==> src/rtl/row_sequencer.sv <==
// +----------------------------------------------------------------------------+
// | row_sequencer: double-buffered per-row trace results with texv DDA.       |
// | Revision: 1.0                                                              |
// +----------------------------------------------------------------------------+
`default_nettype none

module row_sequencer #(
    parameter int H_VIEW = 640,
    parameter int FRAC   = 10
) (
    input  logic                clk,
    input  logic                reset_n,
    input  logic                line_start,
    input  logic                pix_en,
    input  logic                ld_valid,
    output logic                ld_ready,
    input  logic                ld_side,
    input  logic [10:0]         ld_size,
    input  logic [5:0]          ld_texu,
    input  logic [6+FRAC-1:0]   ld_texv_init,
    input  logic [6+FRAC-1:0]   ld_texv_step,
    output logic                row_valid,
    output logic                side,
    output logic [10:0]         size,
    output logic [5:0]          texu,
    output logic [5:0]          texv,
    output logic [7:0]          underruns
);

    localparam int         ACC_W     = 6 + FRAC;
    localparam logic [9:0] PIX_LIMIT = 10'(H_VIEW);

    logic               pend_valid_q, pend_valid_d;
    logic               pend_side_q,  pend_side_d;
    logic [10:0]        pend_size_q,  pend_size_d;
    logic [5:0]         pend_texu_q,  pend_texu_d;
    logic [ACC_W-1:0]   pend_init_q,  pend_init_d;
    logic [ACC_W-1:0]   pend_step_q,  pend_step_d;

    logic               row_valid_q,  row_valid_d;
    logic               side_q,       side_d;
    logic [10:0]        size_q,       size_d;
    logic [5:0]         texu_q,       texu_d;
    logic [ACC_W-1:0]   step_q,       step_d;
    logic [ACC_W-1:0]   acc_q,        acc_d;
    logic [9:0]         pix_cnt_q,    pix_cnt_d;
    logic [7:0]         underruns_q,  underruns_d;

    logic               w_load;

    assign w_load = ld_valid && !pend_valid_q;

    always_comb begin
        pend_valid_d = pend_valid_q;
        pend_side_d  = pend_side_q;
        pend_size_d  = pend_size_q;
        pend_texu_d  = pend_texu_q;
        pend_init_d  = pend_init_q;
        pend_step_d  = pend_step_q;
        row_valid_d  = row_valid_q;
        side_d       = side_q;
        size_d       = size_q;
        texu_d       = texu_q;
        step_d       = step_q;
        acc_d        = acc_q;
        pix_cnt_d    = pix_cnt_q;
        underruns_d  = underruns_q;

        // A load only happens into an empty pending slot, so it never races the swap below.
        if (w_load) begin
            pend_valid_d = 1'b1;
            pend_side_d  = ld_side;
            pend_size_d  = ld_size;
            pend_texu_d  = ld_texu;
            pend_init_d  = ld_texv_init;
            pend_step_d  = ld_texv_step;
        end

        if (line_start) begin
            pix_cnt_d = '0;
            if (pend_valid_q) begin
                pend_valid_d = 1'b0;
                row_valid_d  = 1'b1;
                side_d       = pend_side_q;
                size_d       = pend_size_q;
                texu_d       = pend_texu_q;
                step_d       = pend_step_q;
                acc_d        = pend_init_q;
            end else begin
                row_valid_d = 1'b0;
                size_d      = '0;
                acc_d       = '0;
                if (underruns_q != 8'hFF) begin
                    underruns_d = underruns_q + 8'd1;
                end
            end
        end else if (pix_en && row_valid_q && (pix_cnt_q < PIX_LIMIT)) begin
            acc_d     = acc_q + step_q;
            pix_cnt_d = pix_cnt_q + 10'd1;
        end
    end

    always_ff @(posedge clk) begin
        if (!reset_n) begin
            pend_valid_q <= 1'b0;
            pend_side_q  <= 1'b0;
            pend_size_q  <= '0;
            pend_texu_q  <= '0;
            pend_init_q  <= '0;
            pend_step_q  <= '0;
            row_valid_q  <= 1'b0;
            side_q       <= 1'b0;
            size_q       <= '0;
            texu_q       <= '0;
            step_q       <= '0;
            acc_q        <= '0;
            pix_cnt_q    <= '0;
            underruns_q  <= '0;
        end else begin
            pend_valid_q <= pend_valid_d;
            pend_side_q  <= pend_side_d;
            pend_size_q  <= pend_size_d;
            pend_texu_q  <= pend_texu_d;
            pend_init_q  <= pend_init_d;
            pend_step_q  <= pend_step_d;
            row_valid_q  <= row_valid_d;
            side_q       <= side_d;
            size_q       <= size_d;
            texu_q       <= texu_d;
            step_q       <= step_d;
            acc_q        <= acc_d;
            pix_cnt_q    <= pix_cnt_d;
            underruns_q  <= underruns_d;
        end
    end

    assign ld_ready  = !pend_valid_q;
    assign row_valid = row_valid_q;
    assign side      = side_q;
    assign size      = size_q;
    assign texu      = texu_q;
    assign texv      = acc_q[FRAC+5:FRAC];
    assign underruns = underruns_q;

endmodule

`default_nettype wire
==> config.mk <==
export PLATFORM = ihp-sg13g2
export DESIGN_NAME = row_sequencer
export DESIGN_NICKNAME = d
export VERILOG_FILES = /design/src/rtl/row_sequencer.sv
export SDC_FILE = /design/constraint.sdc
export NUM_CORES = 1
export LEC_CHECK = 0
export ABC_AREA = 1
export BUFFER_PORTS_ARGS = -buffer_cell sg13g2_buf_2
export CORE_AREA = 20 20 150 166
export DETAILED_ROUTE_END_ITERATION = 10
export DIE_AREA = 0 0 170 186
export GPL_TIMING_DRIVEN = 0
export MAX_ROUTING_LAYER = Metal4
export PLACE_DENSITY = 0.8
export SYNTH_ARGS = -nofsm -noshare
export SYNTH_HDL_FRONTEND = slang
export SYNTH_SLANG_ARGS = --single-unit
export TNS_END_PERCENT = 1
==> constraint.sdc <==
create_clock -name clk -period 2.3 [get_ports clk]
set_input_delay 0.46 -clock clk [delete_from_list [all_inputs] [get_ports clk]]
set_output_delay 0.46 -clock clk [all_outputs]
set_load 0.02 [all_outputs]
==> impl_metrics.csv, run 1 <==
group,metric,value,unit
status,status,"complete, but fails checks",
status,violations,"fanout limit",
hold_path,min_path_cells,3,
power_and_ir_drop,power,6.30,mW
global_routing,grt_usage,14.3,%
critical_path,end_kind,"flop",
synth,yosysTopAreaCell,"dfrbpq_1",
drt,wl_per_cell,24.4,um
cells_and_area,syn2layout_area_growth,33.7,%
critical_path,crit_buf_inv,0,
cells_and_area,antenna_cells,0,
synth,postSynthAreaPerCell,15.7,um^2
sta,fmax,464,MHz
floorplan,start_util,56.9,%
job,drv_cap,0,
power_and_ir_drop,peakVddDrop,0.00748,V
synth,seq_area_frac_synth,57.0,%
clock_network,cts.path.max_buffers,3,
drt,drt-initial-drc-count,316,
synth,ys_top_cells_by_area,"dfrbpq_1 (57%), a21oi_1 (9.3%), o21ai_1 (8.3%), inv_1 (5.9%), nand2_1 (3.2%)",
sta,whs,0.260,ns
drt,drt_pass1_iterations,4,
critical_path,path_max_fanout,4,
global_routing,antenna_found_initial,0,
hold_path,hold_class,"primary input to flop",
place,port_buffers,86,
clock_network,cts-buffers-inserted,49,
floorplan,die_w,170,um
cells_and_area,nNetsFinal,1006,
clock_network,insertion_delay,0.36,ns
cells_and_area,layout-drive-gt1-share,16.1,%
sta,fanout_violations,1,
clock_network,h-tree-depth,5,
floorplan,nWellTaps,0,
critical_path,crit_top_cell,"nand2_2",
floorplan,core_area,0.0181,mm^2
floorplan,io_pins,89,
sta,min_period_over_period,93.7,%
global_routing,grt_max_degree,17,
synth,synth_most_common_cell,"dfrbpq_1",
global_routing,grt_first_pass_wirelength,36000,um
synth,yosysUniqueCellTypes,23,
critical_path,critical-path-top-delay-family,"simple AND/OR/NAND/NOR gates",
sta,hold_viol,0,
drt,drt_drc_violations_left,0,
critical_path,slowest_delay,0.22,ns
sta,tightestPinTransition,0.257,ns
sta,slew_headroom,89.8,%
floorplan,die_h,186,um
critical_path,start_kind,"flop",
drt,num_vias,5403,
synth,ys_seq_elements,120,
sta,fin_skew,0.00592,ns
drt,drtAntennaViolNets,0,
critical_path,crit_slowest_cell,"dfrbpq_1",
critical_path,required,2.54,ns
power_and_ir_drop,leakage,371,nW
critical_path,worst-path-stages,22,
critical_path,cp_cell_sequence,"nand2_2 > o21ai_1 > nand2_2 > nand2_2 > nand2_2 > nand2_2 > nand2_2 > nand2_2 > nand2_2 > nand2_2 > nand3_1 > nand2_2 > nand3_1 > nand2_2 > nand3_1 > nand2_2 > nand3_1 > nand2_2 > nand2_2 > nand2_2 > nand3_1 > a21oi_2",
synth,ys_top_cells_by_count,"dfrbpq_1 (120), inv_1 (112), a21oi_1 (106), o21ai_1 (94), nand2_1 (45)",
drt,routed_wl,23400,um
synth,synthFlopType,"dfrbpq_1",
clock_network,hold_buffers,0,
cells_and_area,utilization,76.0,%
clock_network,tritoncts,"built",
synth,syn_inst,656,
sta,slew_violations,0,
power_and_ir_drop,power_density,457,mW/mm^2
place,hpwl,17300,um
clock_network,path_clk_slew,0.02,ns
critical_path,critPathKind,"flop to flop",
drt,drt-vias-per-instance,5.65,
clock_network,cts.sinks,120,
global_routing,grt_pass1_vias,5328,
synth,yosysWarnings,1,
sta,period_needed,2.15,ns
sta,finalSetupViolations,0,
floorplan,die_area,0.0316,mm^2
critical_path,worstRegToRegCells,22,
synth,synth_area,0.0103,mm^2
place,gp_congestion,0.680,
global_routing,grt_overflow_total,0,
clock_network,cts_root_buf,"buf_8",
synth,synth_top_area_share,57.0,%
floorplan,rows,37,
critical_path,crit_arrival,2.39,ns
-- through the flow --
stage	setup slack (ns)	TNS [ns]	cells	cell area [um^2]
after global routing	-0.0142	-0.0257	957	13800
after detailed placement	0.263	0	897	12200
final	0.145	0	957	13800
after floorplan	0.533	0	775	11200
after global placement	0.368	0	861	11900
after CTS	0.180	0	954	13800
-- cell usage in the layout, fill, tap and decap left out, types with 19 or more instances in the layout --
cell and instances:
inv_1 120, dfrbpq_1 120, tiehi 120, a21oi_1 106, o21ai_1 94, buf_2 86, buf_1 81, nand2_1 45
nor2_1 34, buf_8 33, nor3_1 19
-- worst paths after layout --
| kind | startpoint | to | slack (ns) |
|---|---|---|---|
| hold / removal | ld_texv_init[12] | pend_init_q[12] | 0.26 |
| hold reg to reg | side | side | 0.29 |
| setup / recovery | step_q[0] | acc_q[15] | 0.15 |
| setup reg to reg | step_q[0] | acc_q[15] | 0.15 |
-- sequential cells by signal (all words and copies together) (netlist names) --
signal / cells
size: 11
row_valid: 1
texu: 6
acc_q: 16
underruns: 8
pend_size_q: 11
pend_side_q: 1
pend_texu_q: 6
pend_valid_q: 1
pend_init_q: 16
side: 1
pend_step_q: 16
pix_cnt_q: 10
step_q: 16
-- area by class of cell --
class,count,area [um^2]
buffer,43,319
clock buffer,49,1500
clock inverter,8,43.5
fill,770,4350
inverter,112,610
multi-input combinational,380,3490
sequential,120,5880
tie,120,871
timing repair buffer,125,1060
-- power by group --
| group | switching (mW) | internal (mW) |
|---|---|---|
| sequential | 0.0545 | 2.98 |
| combinational | 0.250 | 0.137 |
| clock | 0.806 | 2.07 |
-- worst reg2reg max path, delay by kind of cell, from the launching register on --
family           cells  stage delay [ns]
flip-flops           1             0.22
AO/OA/AOI/OAI        2             0.27
AND/OR/NAND/NOR     20             1.55
-- per-layer routing --
layer	track usage [%]	up-vias	wire [um]
Metal3	14.5	242	9350
Metal2	27.8	2432	12500
Metal1	-	2729	-
Metal5	-	-	0
Metal4	0.631	0	1540
-- logic make-up after synthesis --
group                  Yosys count  share of synthesized area [%]
AO/OA/AOI/OAI                  222                           20.2
buffers and inverters          155                           9.01
AND/OR/NAND/NOR                146                           11.9
flip-flops                     120                           57.0
XOR/XNOR                        12                           1.69
other                            1                         0.0704
-- timing repair --
item,4_1_cts,5_1_grt
endpoints found under the setup margin,0,2
gates resized for setup,0,0
setup buffers,0,3
Note: power is estimated with default switching activity, not from simulation.
==> inputs of run 2 (changes only) <==
Clock period 2.3 ns to 2 ns, I/O delays scaled along.
==> impl_metrics.csv, run 2 (synthesis gave the netlist of run 1 again) <==
group,metric,value,unit
power_and_ir_drop,peakVddDrop,0.00879,V
cells_and_area,syn2layout_area_growth,34.9,%
drt,routed_wl,23900,um
critical_path,crit_arrival,2.28,ns
critical_path,crit_slowest_cell,"dfrbpq_2",
cells_and_area,layout-drive-gt1-share,16.5,%
critical_path,critical-path-top-delay-family,"simple AND/OR/NAND/NOR gates",
critical_path,start_kind,"flop",
floorplan,nWellTaps,0,
drt,num_vias,5484,
floorplan,start_util,56.9,%
hold_path,hold_class,"primary input to flop",
critical_path,required,2.24,ns
floorplan,io_pins,89,
floorplan,die_w,170,um
power_and_ir_drop,pwr-share-clk,45.6,%
critical_path,critPathKind,"flop to flop",
drt,drt-initial-drc-count,327,
sta,hold_viol,0,
power_and_ir_drop,power_density,522,mW/mm^2
job,drv_cap,0,
global_routing,grt_pass1_vias,5349,
sta,finalSetupViolations,1,
critical_path,cp_cell_sequence,"nand2_2 > o21ai_1 > nand2_2 > nand2_2 > nand2_2 > nand2_2 > nand2_2 > nand2_2 > nand2_2 > nand2_2 > nand3_1 > nand2_2 > nand3_1 > nand2_2 > nand3_1 > nand2_2 > nand3_1 > nand2_2 > nand2_2 > nand2_2 > nand3_1 > a21oi_2",
place,dpl.cell_count,897,
sta,fin_skew,0.00504,ns
global_routing,grt_first_pass_wirelength,36200,um
global_routing,antenna_found_initial,0,
cells_and_area,nNetsFinal,1021,
power_and_ir_drop,intPower,5.97,mW
cells_and_area,fillers,757,
sta,period_needed,2.05,ns
drt,drt_pass1_iterations,5,
sta,setup_tns,-0.0471,ns
power_and_ir_drop,leakage,367,nW
clock_network,insertion_delay,0.36,ns
hold_path,min_path_cells,3,
clock_network,cts-buffers-inserted,49,
power_and_ir_drop,switching_share,17.7,%
sta,fin_ws,-0.0471,ns
cells_and_area,antenna_cells,0,
sta,fmax,489,MHz
critical_path,worst-path-stages,22,
critical_path,path_max_fanout,3,
sta,min_period_over_period,102,%
floorplan,rows,37,
sta,slew_violations,0,
clock_network,cts.sinks,120,
floorplan,die_area,0.0316,mm^2
floorplan,core_area,0.0181,mm^2
clock_network,cts.path.max_buffers,3,
cells_and_area,final_cells,972,
drt,drtAntennaViolNets,0,
sta,slew_headroom,89.6,%
sta,fanout_violations,1,
power_and_ir_drop,power,7.26,mW
power_and_ir_drop,p_switching,1.29,mW
cells_and_area,multi_input_area,0.00350,mm^2
cells_and_area,regArea,0.00588,mm^2
critical_path,crit_buf_inv,0,
critical_path,worstRegToRegCells,22,
drt,wl_per_cell,24.6,um
sta,rsz0062_at_grt,"true",
place,hpwl,17300,um
place,port_buffers,86,
drt,drt-vias-per-instance,5.64,
global_routing,grt_overflow_total,0,
global_routing,grt_max_degree,17,
power_and_ir_drop,comb_power_share,6.2,%
critical_path,end_kind,"flop",
place,gp_congestion,0.680,
status,violations,"fanout limit, setup timing",
power_and_ir_drop,seq_power_share,48.2,%
place,post_dp_cell_area,0.0122,mm^2
clock_network,tritoncts,"built",
critical_path,slowest_delay,0.20,ns
floorplan,die_h,186,um
status,status,"complete, but fails checks",
clock_network,hold_buffers,0,
clock_network,h-tree-depth,5,
clock_network,cts_root_buf,"buf_8",
global_routing,grt_usage,14.4,%
clock_network,path_clk_slew,0.02,ns
sta,tightestPinTransition,0.262,ns
cells_and_area,final_cell_mix,"inv_1 (120), tiehi (120), dfrbpq_1 (117)",
cells_and_area,postLayoutCellArea,0.0139,mm^2
sta,whs,0.200,ns
drt,drt_drc_violations_left,0,
critical_path,crit_top_cell,"nand2_2",
==> run 2: cell count changes in the layout (fill, tap and decap cells not counted), sizes merged <==
| cell | before | now |
|---|---|---|
| buf | 217 | 232 |
==> run 2: final timing paths <==
path	end	slack (ns)	from
setup / recovery	acc_q[15]	-0.05	acc_q[0]
hold / removal	pend_init_q[12]	0.20	ld_texv_init[12]
setup reg to reg	acc_q[15]	-0.05	acc_q[0]
hold reg to reg	side	0.29	side
==> run 2: layout make-up <==
cell class                 count  area share, %
inverter                     112           4.38
clock inverter                 8          0.313
timing repair buffer         140           8.44
buffer                        43           2.30
sequential                   120           42.3
multi-input combinational    380           25.2
clock buffer                  49           10.8
tie                          120           6.26
==> run 2: what timing repair did <==
| item | CTS | global route |
|---|---|---|
| setup buffers | 5 | 14 |
| pin swaps | 1 | 8 |
| resized for setup | 0 | 6 |
| setup endpoints to repair | 2 | 4 |
| hold endpoints to repair | 0 | 0 |
==> run 2: through the flow <==
stage,utilization (%),worst slack [ns]
after detailed placement,67.4,-0.0372
after CTS,76.1,0.0222
final,76.7,-0.0471
after floorplan,-,0.233
after global routing,76.7,-0.188
after global placement,65.9,0.0675
==> run 2: metal layers <==
layer | GRT usage, % | routed length [um]
Metal2 | 28.0 | 12800
Metal3 | 14.5 | 9480
Metal4 | 0.631 | 1620
Metal5 | - | 0
==> run 2: power groups by stage <==
stage | sequential (mW) | clock [mW] | combinational (mW)
6_report | 3.50 | 3.31 | 0.453
4_1_cts | 3.49 | 3.33 | 0.437
3_5_place_dp | 3.52 | 0 | 0.427
2_1_floorplan | 3.51 | 0 | 0.260
3_3_place_gp | 3.51 | 0 | 0.386
5_1_grt | 3.50 | 3.46 | 0.502
==> run 2: worst register-to-register path, delay by kind of cell (launching register included) <==
kind | cells | stage delay, ns
compound gates | 2 | 0.25
flops | 1 | 0.20
simple gates | 20 | 1.49
